==> src/rtl/timer.sv <==
// timer: free-running 24-hour HH:MM:SS clock driving a 6-digit, time-multiplexed,
// common-anode seven-segment display (active-low segments and digit strobes).
// Optional feature: define TIMER_DP_BLINK_EN to blink the decimal points that
// separate HH.MM.SS (lit on strobe indices 2 and 4 while the seconds are even).

`define NUMBER_0 8'hC0
`define NUMBER_1 8'hF9
`define NUMBER_2 8'hA4
`define NUMBER_3 8'hB0
`define NUMBER_4 8'h99
`define NUMBER_5 8'h92
`define NUMBER_6 8'h82
`define NUMBER_7 8'hF8
`define NUMBER_8 8'h80
`define NUMBER_9 8'h90

module timer #(
    parameter int unsigned CLK_DIV  = 1024,
    parameter int unsigned SCAN_DIV = 32
) (
    input  logic       clk,
    input  logic       rst,
    output logic [7:0] number,
    output logic [5:0] digit_block
);

    // Counter widths; a divider of 1 still needs a 1-bit register that stays at 0.
    localparam int unsigned PW = (CLK_DIV > 1) ? $clog2(CLK_DIV) : 1;
    localparam int unsigned SW = (SCAN_DIV > 1) ? $clog2(SCAN_DIV) : 1;
    localparam logic [PW-1:0] PRESC_MAX = PW'(CLK_DIV - 1);
    localparam logic [SW-1:0] SCAN_MAX  = SW'(SCAN_DIV - 1);

    logic [PW-1:0] presc;
    logic [SW-1:0] scan_cnt;
    logic [2:0]    scan_idx;
    logic [5:0]    sec;
    logic [5:0]    min;
    logic [4:0]    hour;
    logic          tick;
    logic          advance;
    logic [3:0]    digit;
    logic [7:0]    seg;

    assign tick    = (presc == PRESC_MAX);
    assign advance = (scan_cnt == SCAN_MAX);

    // One-second prescaler: wraps on the same edge that bumps the time.
    always_ff @(posedge clk or posedge rst) begin
        if (rst) begin
            presc <= '0;
        end else if (tick) begin
            presc <= '0;
        end else begin
            presc <= presc + PW'(1);
        end
    end

    // Time-of-day counters with seconds -> minutes -> hours carry chain.
    // The >= compares make any out-of-range value fall back to 0 on the next tick.
    always_ff @(posedge clk or posedge rst) begin
        if (rst) begin
            sec  <= '0;
            min  <= '0;
            hour <= '0;
        end else if (tick) begin
            if (sec >= 6'd59) begin
                sec <= '0;
                if (min >= 6'd59) begin
                    min <= '0;
                    if (hour >= 5'd23) begin
                        hour <= '0;
                    end else begin
                        hour <= hour + 5'd1;
                    end
                end else begin
                    min <= min + 6'd1;
                end
            end else begin
                sec <= sec + 6'd1;
            end
        end
    end

    // Digit scan: dwell SCAN_DIV cycles per digit, then rotate the strobe index 0..5.
    always_ff @(posedge clk or posedge rst) begin
        if (rst) begin
            scan_cnt <= '0;
            scan_idx <= '0;
        end else if (advance) begin
            scan_cnt <= '0;
            scan_idx <= (scan_idx >= 3'd5) ? 3'd0 : scan_idx + 3'd1;
        end else begin
            scan_cnt <= scan_cnt + SW'(1);
        end
    end

    // Select the BCD digit and strobe for the current scan index.
    // Unused index codes still drive a single strobe so the display never goes dark.
    always_comb begin
        digit       = 4'd0;
        digit_block = 6'b111110;
        case (scan_idx)
            3'd0: begin
                digit       = 4'(sec % 6'd10);
                digit_block = 6'b111110;
            end
            3'd1: begin
                digit       = 4'(sec / 6'd10);
                digit_block = 6'b111101;
            end
            3'd2: begin
                digit       = 4'(min % 6'd10);
                digit_block = 6'b111011;
            end
            3'd3: begin
                digit       = 4'(min / 6'd10);
                digit_block = 6'b110111;
            end
            3'd4: begin
                digit       = 4'(hour % 5'd10);
                digit_block = 6'b101111;
            end
            3'd5: begin
                digit       = 4'(hour / 5'd10);
                digit_block = 6'b011111;
            end
            default: begin
                digit       = 4'd0;
                digit_block = 6'b111110;
            end
        endcase
    end

    // Seven-segment decode; dp stays off unless the blink option lights it.
    always_comb begin
        case (digit)
            4'd0:    seg = `NUMBER_0;
            4'd1:    seg = `NUMBER_1;
            4'd2:    seg = `NUMBER_2;
            4'd3:    seg = `NUMBER_3;
            4'd4:    seg = `NUMBER_4;
            4'd5:    seg = `NUMBER_5;
            4'd6:    seg = `NUMBER_6;
            4'd7:    seg = `NUMBER_7;
            4'd8:    seg = `NUMBER_8;
            4'd9:    seg = `NUMBER_9;
            default: seg = `NUMBER_0;
        endcase
        number = seg;
`ifdef TIMER_DP_BLINK_EN
        // Separator dots after the minutes and hours digits, lit on even seconds.
        if ((scan_idx == 3'd2 || scan_idx == 3'd4) && !sec[0]) begin
            number = {1'b0, seg[6:0]};
        end
`endif
    end

endmodule

==> config.mk <==
export PLATFORM = asap7
export DESIGN_NAME = timer
export DESIGN_NICKNAME = d
export VERILOG_FILES = /design/src/rtl/timer.sv
export SDC_FILE = /design/constraint.sdc
export NUM_CORES = 1
export LEC_CHECK = 0
export BUFFER_PORTS_ARGS = -buffer_cell BUFx3_ASAP7_75t_R
export CELL_PAD_IN_SITES_DETAIL_PLACEMENT = 1
export CELL_PAD_IN_SITES_GLOBAL_PLACEMENT = 2
export CORE_MARGIN = 1.5
export CORE_UTILIZATION = 42
export CORNER = BC
export CTS_BUF_LIST = BUFx2_ASAP7_75t_R
export DETAILED_ROUTE_END_ITERATION = 8
export PLACE_DENSITY_LB_ADDON = 0.15
export SKIP_LAST_GASP = 1
export SYNTH_ARGS = -nofsm -noshare
export SYNTH_HDL_FRONTEND = slang
export SYNTH_SLANG_ARGS = --single-unit
==> constraint.sdc <==
# times in ps, capacitances in fF
create_clock -name clk -period 370 [get_ports clk]
set_clock_uncertainty 15 [all_clocks]
set_input_delay 18.5 -clock clk [delete_from_list [all_inputs] [get_ports clk]]
set_output_delay 18.5 -clock clk [all_outputs]
set_load 1 [all_outputs]
==> results of run 1 <==
metrics by stage:
step                power (mW)  setup TNS [ps]  utilization [%]  worst slack, ps  hold WS [ps]
floorplan               0.0935               0                -             50.8          23.0
global placement        0.0942               0             47.3             38.3          25.8
detailed placement      0.0942               0             47.3             36.0          26.4
CTS                      0.171         -0.0202             48.5          -0.0202          16.0
global route             0.175          -0.761             49.7           -0.687          16.4
finish                   0.169               0             49.7             8.76          11.7
power groups by stage:
stage	combinational (mW)	sequential, mW	clock [mW]
2_1_floorplan	0.00588	0.0876	0
3_3_place_gp	0.00652	0.0876	0
3_5_place_dp	0.00652	0.0876	0
4_1_cts	0.00651	0.0848	0.0796
5_1_grt	0.00728	0.0848	0.0830
6_report	0.00664	0.0848	0.0780
state kept, by name, indices dropped and copies added (netlist names):
register,cells
presc,10
min,6
scan_idx,3
scan_cnt,5
sec,6
hour,5
worst paths after layout:
| kind | endpoint | slack [ps] | cells after the start |
|---|---|---|---|
| worst max-delay path | number[0] | 9 | 12 |
| worst min-delay path | presc[7] | 12 | 2 |
| worst max register to register | min[4] | 51 | 9 |
| worst min register to register | scan_cnt[0] | 24 | 0 |
| max in group asynchronous | scan_idx[2] | 286 | 2 |
| min in group clk | scan_cnt[0] | 24 | 0 |
worst register-to-register path, delay by kind of cell, from the launching register on:
kind,cells,stage delay (ps)
flip-flops,1,59
AND/OR/NAND/NOR,9,233
layout by cell type (no fill, tap or decap), drive strengths merged:
| master | synthesis | routed |
|---|---|---|
| AO211 | 3 | 3 |
| DFFASRHQN | 35 | 35 |
| AOI21 | 7 | 7 |
| NAND2 | 19 | 19 |
| AO32 | 3 | 3 |
| OAI21 | 10 | 10 |
| XNOR2 | 3 | 3 |
| AND3 | 15 | 15 |
| INV | 17 | 20 |
| NAND3 | 1 | 1 |
| AND4 | 4 | 4 |
| TIEHI | 1 | 36 |
| AOI221 | 1 | 1 |
| AO22 | 6 | 6 |
| AO221 | 2 | 2 |
| MAJ | 2 | 2 |
| OR4 | 3 | 3 |
| OA211 | 8 | 8 |
| OR2 | 12 | 12 |
| AND2 | 18 | 18 |
| BUF | 14 | 37 |
| AOI211 | 2 | 2 |
| XOR2 | 9 | 9 |
| OA21 | 13 | 13 |
| NOR2 | 15 | 15 |
| OR5 | 1 | 1 |
| AOI22 | 4 | 4 |
| OR3 | 32 | 32 |
| AO21 | 27 | 27 |
| NOR3 | 2 | 2 |
| OA31 | 1 | 1 |
kinds of logic after synthesis:
group,count (synthesis)
AO/OA/AOI/OAI,87
XOR/XNOR,12
adder cells (fa/ha/maj),2
buffers and inverters,31
flip-flops,35
other,1
AND/OR/NAND/NOR,122
layer usage:
layer | routed length [µm] | track usage [%] | vias to the layer above
M7 | 0 | 0 | -
M6 | 0 | 0 | 0
M5 | 17 | 1.34 | 0
M4 | 28 | 1.11 | 19
M3 | 405 | 12.5 | 72
M2 | 295 | 12.4 | 1604
M1 | - | - | 1113
final cells by class:
| class | instances | area share, % |
|---|---|---|
| multi-input cells | 223 | 52.7 |
| repair buffers | 32 | 6.56 |
| clock inverters | 3 | 0.520 |
| flip-flops and latches | 35 | 29.6 |
| clock buffers | 5 | 0.812 |
| tie cells | 36 | 3.51 |
| well taps | 70 | 4.55 |
| inverters | 17 | 1.75 |
what timing repair did:
action,in CTS,in global routing
setup buffers,3,9
endpoints found under the setup margin,5,5
pin swaps,2,5
gates resized for setup,5,12
==> results.tsv, run 1 <==
metric	value	unit
run status	finished, final reports clean	
Mapped Avg Cell Area	0.133	µm²
clock insertion delay at the later pin of the skew report	41	ps
drt initial violations	62	
fraction of power consumed by the clock network	46.0	%
top cell type by total area after synthesis	DFFASRHQNx1	
fill cell instance count of the final layout	648	
netlist area before placement	38.6	µm²
CTS tree	built	
combined buffer and inverter count along the critical path	4	
most frequent cell after synthesis	DFFASRHQNx1	
CTS Root Cell	BUFx2	
detailed placer's ending HPWL	572	µm
die outline area	158	µm²
main area contributors after synthesis	DFFASRHQNx1 34%, OR3x1 7.0%, AO21x1 6.1%	
maximum fanout along the worst path	17	
Crit-path slowest cell	DFFASRHQNx1	
chip width	12.6	µm
wire length of the first global-routing pass	1230	µm
area share of the largest cell type after synthesis	34.4	%
aggregate global routing overflow	0	
main combinational cell family by area after synthesis	simple AND/OR/NAND/NOR gates	
Power per Cell Area	3780	nW/µm²
share of the synthesized area in compound gates (AO/OA/AOI/OAI)	26.1	%
area of all placed cells without fillers	44.9	µm²
Sw Share	36.1	%
combinational power share	3.9	%
via total after detailed routing	2808	
category of the worst setup path capture point	output port	
vias in the first global route	2669	
CP Data Arrival Time	328	ps
startpoint types	register	
post-layout min period	361	ps
Peak Freq	2770	MHz
relative slew slack	30.4	%
share of cells above drive strength 1	35.6	%
number of clock sinks seen by CTS	35	
Via density	6.67	
sequential cell area fraction in the yosys report	34.4	%
sequential power share	50.0	%
first drt pass iteration count	3	
routability-driven placement congestion ratio	0.551	
final slew viol count	0	
final worst-path cycle share	97.6	%
number of buffers added by the clock tree synthesis step	5	
leading register cell type out of synthesis	DFFASRHQNx1	
ranking of synthesized cells by instance count	35 x DFFASRHQNx1, 31 x OR3x1, 27 x AO21x1	
Worst Max-Slew Pin Slew	223	ps
FF-to-FF Start	presc[0]	
number of maximum-capacitance constraint violations	0	
number of hold violations in the final report	0	
global router's overall resource usage	5.68	%
post-synthesis share of cell area spent on full adders, half adders and majority gates	0.680	%
remaining number of nets flagged by the antenna check after routing	0	
classification of the worst setup path	reg -> out	
height of the die	12.6	µm
Req. time, crit path	337	ps
DRC violation count after routing	0	
placed instance area	42.7	µm²
starting density of the core	42.7	%
leakage	27.6	nW
number of non-filler instances in the completed layout	421	
fin nets	352	
proportion of synthesized flip-flops having asynchronous set or reset	100	%
Antenna diodes	0	
Tightest Hold Check Type	in -> async	
yosys warns	1	
Mapped Cells	290	
number of setup violations in the final report	0	
hold buffer count at CTS	0	
Inst Count DP	401	
Seq. cell area	13.3	µm²
H-Tree Level Count	2	
CTS max path bufs	2	
stage delay of the slowest cell on the critical path	53	ps
area grow syn2layout	16.2	%
area of the multi-input gates	23.6	µm²
largest net degree at the start of global routing	36	
Worst setup startpoint	scan_idx[2]	
count of pins on the block boundary	16	
Peak VDD IR	0.00115	V
total routed wirelength	746	µm
detail-routed net length per standard cell	1.77	µm
number of synthesized register bits	35	
number of I/O port buffers	14	
number of placement rows	35	
xor-xnor portion of the synthesized cell area	4.98	%
list of cells traversed by the critical path	BUFx4f -> OR2x2 -> OA31x2 -> OA21x2 -> OR2x2 -> INVx1 -> AO221x1 -> AOI221x1 -> BUFx3 -> AND2x2 -> OA211x2 -> BUFx3	
cell internal pwr	108	µW
Std-Cell Core Area	90.3	µm²
dominant delay contributor by cell family on the critical path	compound AO/OA/AOI/OAI gates	
Switching Power	61.2	µW
post-CTS clock slew at the launch and capture registers of the worst setup and hold paths	28	ps
area share of and/or/nand/nor cells after synthesis	28.7	%
number of library cell types mapped by synthesis	37	
Note: power is estimated with default switching activity, not from simulation.
==> inputs of run 2 (changes only) <==
Clock period 370 ps to 360 ps, I/O delays scaled along.
==> run 2 against run 1 <==
  * Flip-flop and latch count stayed put
  * Global-route usage up 0.34 points
  * Count of clock-buffer cells in the layout stayed put
  * First-iteration DRC count decreased by 15%
  * Die area unchanged
  * Via count is 2.0% higher
  * Routed wire length grew 4.7%
  * Setup slack got worse by 8.1 ps
  * Final area increased by 2.5%
  * Critical path type unchanged
  * Core utilization grew 1.2 points
  * Combinational power increased by 3%
  * Register-to-register slack got worse by 11 ps
==> results.tsv, run 2 (synthesis gave the netlist of run 1 again) <==
metric	value	unit
run status	finished, final reports clean	
total routed wirelength	781	µm
number of maximum-capacitance constraint violations	0	
Tightest Hold Check Type	in -> async	
chip width	12.6	µm
maximum fanout along the worst path	5	
Inst Count DP	401	
category of the worst setup path capture point	output port	
register ranked first by flip-flop count	presc	
Req. time, crit path	327	ps
global router's overall resource usage	6.02	%
share of cells above drive strength 1	36.7	%
detail-routed net length per standard cell	1.82	µm
Std-Cell Core Area	90.3	µm²
wire length of the first global-routing pass	1300	µm
Switching Power	61.0	µW
vias in the first global route	2734	
leakage	30.0	nW
first drt pass iteration count	2	
number of buffers added by the clock tree synthesis step	5	
stage delay of the slowest cell on the critical path	61	ps
fin nets	362	
FF-to-FF Start	presc[0]	
dominant delay contributor by cell family on the critical path	compound AO/OA/AOI/OAI gates	
CTS max path bufs	2	
sequential power share	51.0	%
list of cells traversed by the critical path	BUFx6f -> OR2x2 -> OA21x2 -> OA21x2 -> OR3x1 -> AND2x2 -> AO32x1 -> AO211x2 -> AO21x1 -> OA211x2 -> BUFx3	
classification of the worst setup path	reg -> out	
Crit-path slowest cell	DFFASRHQNx1	
crit path setup slack, layout	0.614	ps
aggregate global routing overflow	0	
combinational power share	4.0	%
final slew viol count	0	
area grow syn2layout	19.1	%
capture point of the worst reg-to-reg path	min[4]	
number of I/O port buffers	14	
worst-case reg-to-reg path depth	9	
Pwr Total	171	µW
H-Tree Level Count	2	
starting density of the core	42.7	%
number of hold violations in the final report	0	
count of pins on the block boundary	16	
CP Data Arrival Time	326	ps
die outline area	158	µm²
post-CTS clock slew at the launch and capture registers of the worst setup and hold paths	27	ps
startpoint types	register	
Worst Max-Slew Pin Slew	225	ps
remaining number of nets flagged by the antenna check after routing	0	
CTS Root Cell	BUFx2	
drt initial violations	53	
largest net degree at the start of global routing	36	
reg-to-reg slack, setup	40	ps
fraction of power consumed by the clock network	45.0	%
clock insertion delay at the later pin of the skew report	40	ps
leading cell types in the layout, fill and taps excluded	36 x TIEHIx1, 35 x DFFASRHQNx1, 33 x BUFx3	
Peak VDD IR	0.00118	V
CTS tree	built	
cell repeated most along the worst path	OA21x2	
detailed placer's ending HPWL	574	µm
combined buffer and inverter count along the critical path	2	
DP Worst Slack	22.1	ps
Via density	6.66	
number of non-filler instances in the completed layout	430	
via total after detailed routing	2863	
DRC violation count after routing	0	
final worst-path cycle share	99.8	%
height of the die	12.6	µm
Peak Freq	2780	MHz
number of placement rows	35	
Post-Route Hold Slack	11.1	ps
RSZ-0062 raised after global routing	yes	
number of setup violations in the final report	0	
routability-driven placement congestion ratio	0.551	
relative slew slack	29.6	%
post-layout min period	359	ps
Power per Cell Area	3710	nW/µm²
largest registers	presc (10), min (6), sec (6)	
Antenna diodes	0	
Sw Share	35.7	%
cell internal pwr	110	µW
Finished Core Util	50.9	%
max FFs per register	10	
number of clock sinks seen by CTS	35	
most common cell after layout, fill and taps aside	TIEHIx1	
## run 2: cell count changes in the layout (fill, tap and decap cells not counted), sizes merged
cell,delta
BUF,+10
INV,-1
## run 2: metrics by stage
stage	TNS (ps)	instance area (µm²)
2_1_floorplan	0	40.1
5_1_grt	-23.2	46.0
3_5_place_dp	0	42.7
6_report	0	46.0
4_1_cts	-2.99	45.4
3_3_place_gp	0	42.7
## run 2: repair_timing
item,4_1_cts,5_1_grt
cloned,1,0
gates resized for setup,16,5
pin swaps,10,15
endpoints found under the setup margin,7,5
hold buffers,0,0
setup buffers,17,4
## run 2: worst max path at each step
| stage | startpoint | end | depth (start not counted) |
|---|---|---|---|
| after detailed placement | scan_idx[2] | number[0] | 11 |
| after global placement | scan_idx[2] | number[0] | 11 |
| after floorplan | presc[0] | min[4] | 11 |
| final | scan_idx[2] | number[3] | 11 |
| after global routing | scan_idx[2] | number[3] | 11 |
| after CTS | scan_idx[2] | number[3] | 11 |
## run 2: routing by layer
| layer | GRT usage (%) | wire [µm] | up-vias |
|---|---|---|---|
| M7 | 0 | 0 | - |
| M6 | 0 | 0 | 0 |
| M5 | 1.41 | 15 | 0 |
| M4 | 1.13 | 29 | 21 |
| M3 | 13.2 | 415 | 84 |
| M2 | 13.2 | 321 | 1626 |
| M1 | - | - | 1132 |
## run 2: power by group through the flow
| stage | clock network (mW) | logic, mW | registers (mW) |
|---|---|---|---|
| floorplan | 0 | 0.00605 | 0.0900 |
| CTS | 0.0779 | 0.00674 | 0.0871 |
| global placement | 0 | 0.00673 | 0.0901 |
| global route | 0.0812 | 0.00744 | 0.0872 |
| detailed placement | 0 | 0.00674 | 0.0901 |
| finish | 0.0768 | 0.00682 | 0.0871 |
## run 2: worst reg2reg max path, delay by kind of cell, from the launching register on
kind	cells	stage delay, ps
flip-flops	1	58
AND/OR/NAND/NOR	9	235
## run 2: cell type report
| cell class | count | area [µm²] |
|---|---|---|
| Tie cell | 36 | 1.57 |
| Multi-Input combinational cell | 223 | 23.7 |
| Timing Repair Buffer | 42 | 4.10 |
| Tap cell | 70 | 2.04 |
| Fill cell | 640 | 44.3 |
| Clock inverter | 2 | 0.160 |
| Inverter | 17 | 0.802 |
| Sequential cell | 35 | 13.3 |
| Clock buffer | 5 | 0.365 |
==> inputs of run 3 (changes only) <==
Settings changed: ABC_AREA set to 1.
==> run 3 against run 2 <==
  * The run now ends with negative setup slack unresolved
  * Non-clock buffer count is 2 lower
  * Area after synthesis shrank 0.42%
  * Clock power about the same
  * Sequential power is essentially flat
  * Critical path type unchanged
==> results.tsv, run 3 <==
metric	value	unit
largest registers	presc (10), min (6), sec (6)	
CP Data Arrival Time	365	ps
final slew viol count	0	
RSZ-0062 raised after global routing	yes	
number of synthesized register bits	35	
share of the synthesized area in compound gates (AO/OA/AOI/OAI)	22.4	%
Std-Cell Core Area	87.2	µm²
via total after detailed routing	2602	
Post-Route Setup TNS	-239	ps
largest net degree at the start of global routing	36	
leading register cell type out of synthesis	DFFASRHQNx1	
FF-to-FF Start	presc[0]	
Peak Freq	2510	MHz
Antenna diodes	0	
number of library cell types mapped by synthesis	36	
main area contributors after synthesis	DFFASRHQNx1 35%, INVx1 6.5%, NOR2x1 5.9%	
sequential power share	51.0	%
top cell type by total area after synthesis	DFFASRHQNx1	
Tightest Hold Check Type	in -> async	
post-CTS clock slew at the launch and capture registers of the worst setup and hold paths	27	ps
fin nets	379	
leakage	29.5	nW
post-layout min period	398	ps
area share of and/or/nand/nor cells after synthesis	27.0	%
number of clock sinks seen by CTS	35	
combinational power share	4.0	%
Inst Count DP	426	
max FFs per register	10	
vias in the first global route	2515	
crit path setup slack, layout	-38.3	ps
number of buffers added by the clock tree synthesis step	5	
category of the worst setup path capture point	output port	
number of hold violations in the final report	0	
global router's overall resource usage	5.60	%
CTS Root Cell	BUFx2	
wire length of the first global-routing pass	1190	µm
netlist area before placement	38.4	µm²
xor-xnor portion of the synthesized cell area	6.71	%
Power per Cell Area	3740	nW/µm²
leading cell types in the layout, fill and taps excluded	56 x INVx1, 37 x BUFx3, 36 x TIEHIx1	
proportion of synthesized flip-flops having asynchronous set or reset	100	%
first drt pass iteration count	3	
detailed placer's ending HPWL	583	µm
die outline area	158	µm²
maximum fanout along the worst path	5	
starting density of the core	44.1	%
Req. time, crit path	327	ps
most common cell after layout, fill and taps aside	INVx1	
Pwr Total	171	µW
startpoint types	register	
chip width	12.6	µm
failing checks	negative setup slack	
routability-driven placement congestion ratio	0.564	
Mapped Cells	299	
cell internal pwr	112	µW
classification of the worst setup path	reg -> out	
number of setup violations in the final report	7	
total routed wirelength	705	µm
drt initial violations	50	
number of I/O port buffers	14	
detail-routed net length per standard cell	1.58	µm
DRC violation count after routing	0	
fraction of power consumed by the clock network	45.1	%
sequential cell area fraction in the yosys report	34.5	%
area grow syn2layout	19.0	%
Mapped Avg Cell Area	0.129	µm²
remaining number of nets flagged by the antenna check after routing	0	
register ranked first by flip-flop count	presc	
CTS tree	built	
H-Tree Level Count	2	
Worst Max-Slew Pin Slew	217	ps
yosys warns	1	
final worst-path cycle share	111	%
ranking of synthesized cells by instance count	57 x INVx1, 35 x DFFASRHQNx1, 26 x NOR2x1	
run status	finished with violations	
height of the die	12.6	µm
clock insertion delay at the later pin of the skew report	39	ps
Sw Share	34.2	%
count of pins on the block boundary	16	
Peak VDD IR	0.00118	V
area share of the largest cell type after synthesis	34.5	%
number of maximum-capacitance constraint violations	0	
Switching Power	58.5	µW
most frequent cell after synthesis	INVx1	
number of non-filler instances in the completed layout	446	
Via density	5.83	
CTS max path bufs	2	
Worst setup startpoint	scan_idx[2]	
share of cells above drive strength 1	31.2	%
post-synthesis share of cell area spent on full adders, half adders and majority gates	0	%
number of placement rows	34	
main combinational cell family by area after synthesis	simple AND/OR/NAND/NOR gates	
relative slew slack	32.1	%
fill cell instance count of the final layout	658	
hold buffer count at CTS	0	
aggregate global routing overflow	0	
[run 3: area by class of cell]
type	instances	area, µm²	share of cell area [%]
multi-input cells	196	21.6	47.3
flip-flops and latches	35	13.3	29.0
repair buffers	40	3.67	8.03
inverters	63	3.03	6.63
well taps	68	1.98	4.34
tie cells	36	1.57	3.44
clock buffers	6	0.437	0.956
clock inverters	2	0.146	0.319
[run 3: cell families (layout without fill, tap and decap cells)]
logic type	Yosys count	count (layout)
XOR/XNOR	16	16
flip-flops	35	35
buffers and inverters	67	111
AND/OR/NAND/NOR	104	104
AO/OA/AOI/OAI	76	76
other	1	36
[run 3: worst paths after layout]
| path | endpoint | slack [ps] | cells after the start |
|---|---|---|---|
| max | number[3] | -38 | 17 |
| min | scan_cnt[2] | 14 | 2 |
| max reg2reg | min[0] | 63 | 13 |
| min reg2reg | scan_cnt[0] | 21 | 0 |
| max in group asynchronous | sec[2] | 279 | 2 |
| min in group clk | scan_cnt[0] | 21 | 0 |
[run 3: timing repair]
| action | in CTS | in global routing |
|---|---|---|
| setup buffers | 11 | 1 |
| gates resized for setup | 3 | 0 |
| pin swaps | 20 | 5 |
| endpoints found under the hold margin | 0 | 0 |
| setup endpoints to repair | 7 | 7 |
[run 3: power by group through the flow]
stage | registers (mW) | clock network, mW | logic [mW]
3_5_place_dp | 0.0901 | 0 | 0.00669
3_3_place_gp | 0.0901 | 0 | 0.00666
2_1_floorplan | 0.0900 | 0 | 0.00605
6_report | 0.0871 | 0.0771 | 0.00680
4_1_cts | 0.0871 | 0.0796 | 0.00669
5_1_grt | 0.0872 | 0.0826 | 0.00743
[run 3: per-layer routing]
| layer | vias to the layer above | track usage (%) | routed length (µm) |
|---|---|---|---|
| M6 | 0 | 0 | 0 |
| M1 | 1068 | - | - |
| M7 | - | 0 | 0 |
| M4 | 17 | 1.28 | 32 |
| M5 | 0 | 1.51 | 17 |
| M2 | 1445 | 12.2 | 287 |
| M3 | 72 | 12.0 | 366 |
[run 3: worst max-delay path, stage by stage, from the launching register on]
cell and delay [ps]:
DFFASRHQNx1 61, AND2x2 29, INVx3 9, NAND2x2 12, AOI21x1 15, OAI21x1 11, AOI211x1 29, BUFx3 23
OAI21x1 16, NAND2x2 9, XOR2x2 25, NAND2x1 7, NAND2x1 10, OAI21x1 10, BUFx3 20, OAI21x1 14
NOR2x2 10, BUFx3 13
[run 3: stage by stage]
stage                     cell area, µm²  utilization [%]  hold slack, ps  worst slack (ps)
final                               45.7             52.4            13.6             -38.3
after global routing                45.7             52.4            16.3             -55.1
after CTS                           45.7             52.3            17.0             -40.2
after detailed placement            44.0             50.4            22.4             0.915
after global placement              44.0             50.4            21.7              3.84
after floorplan                     40.0                -            20.0              4.40
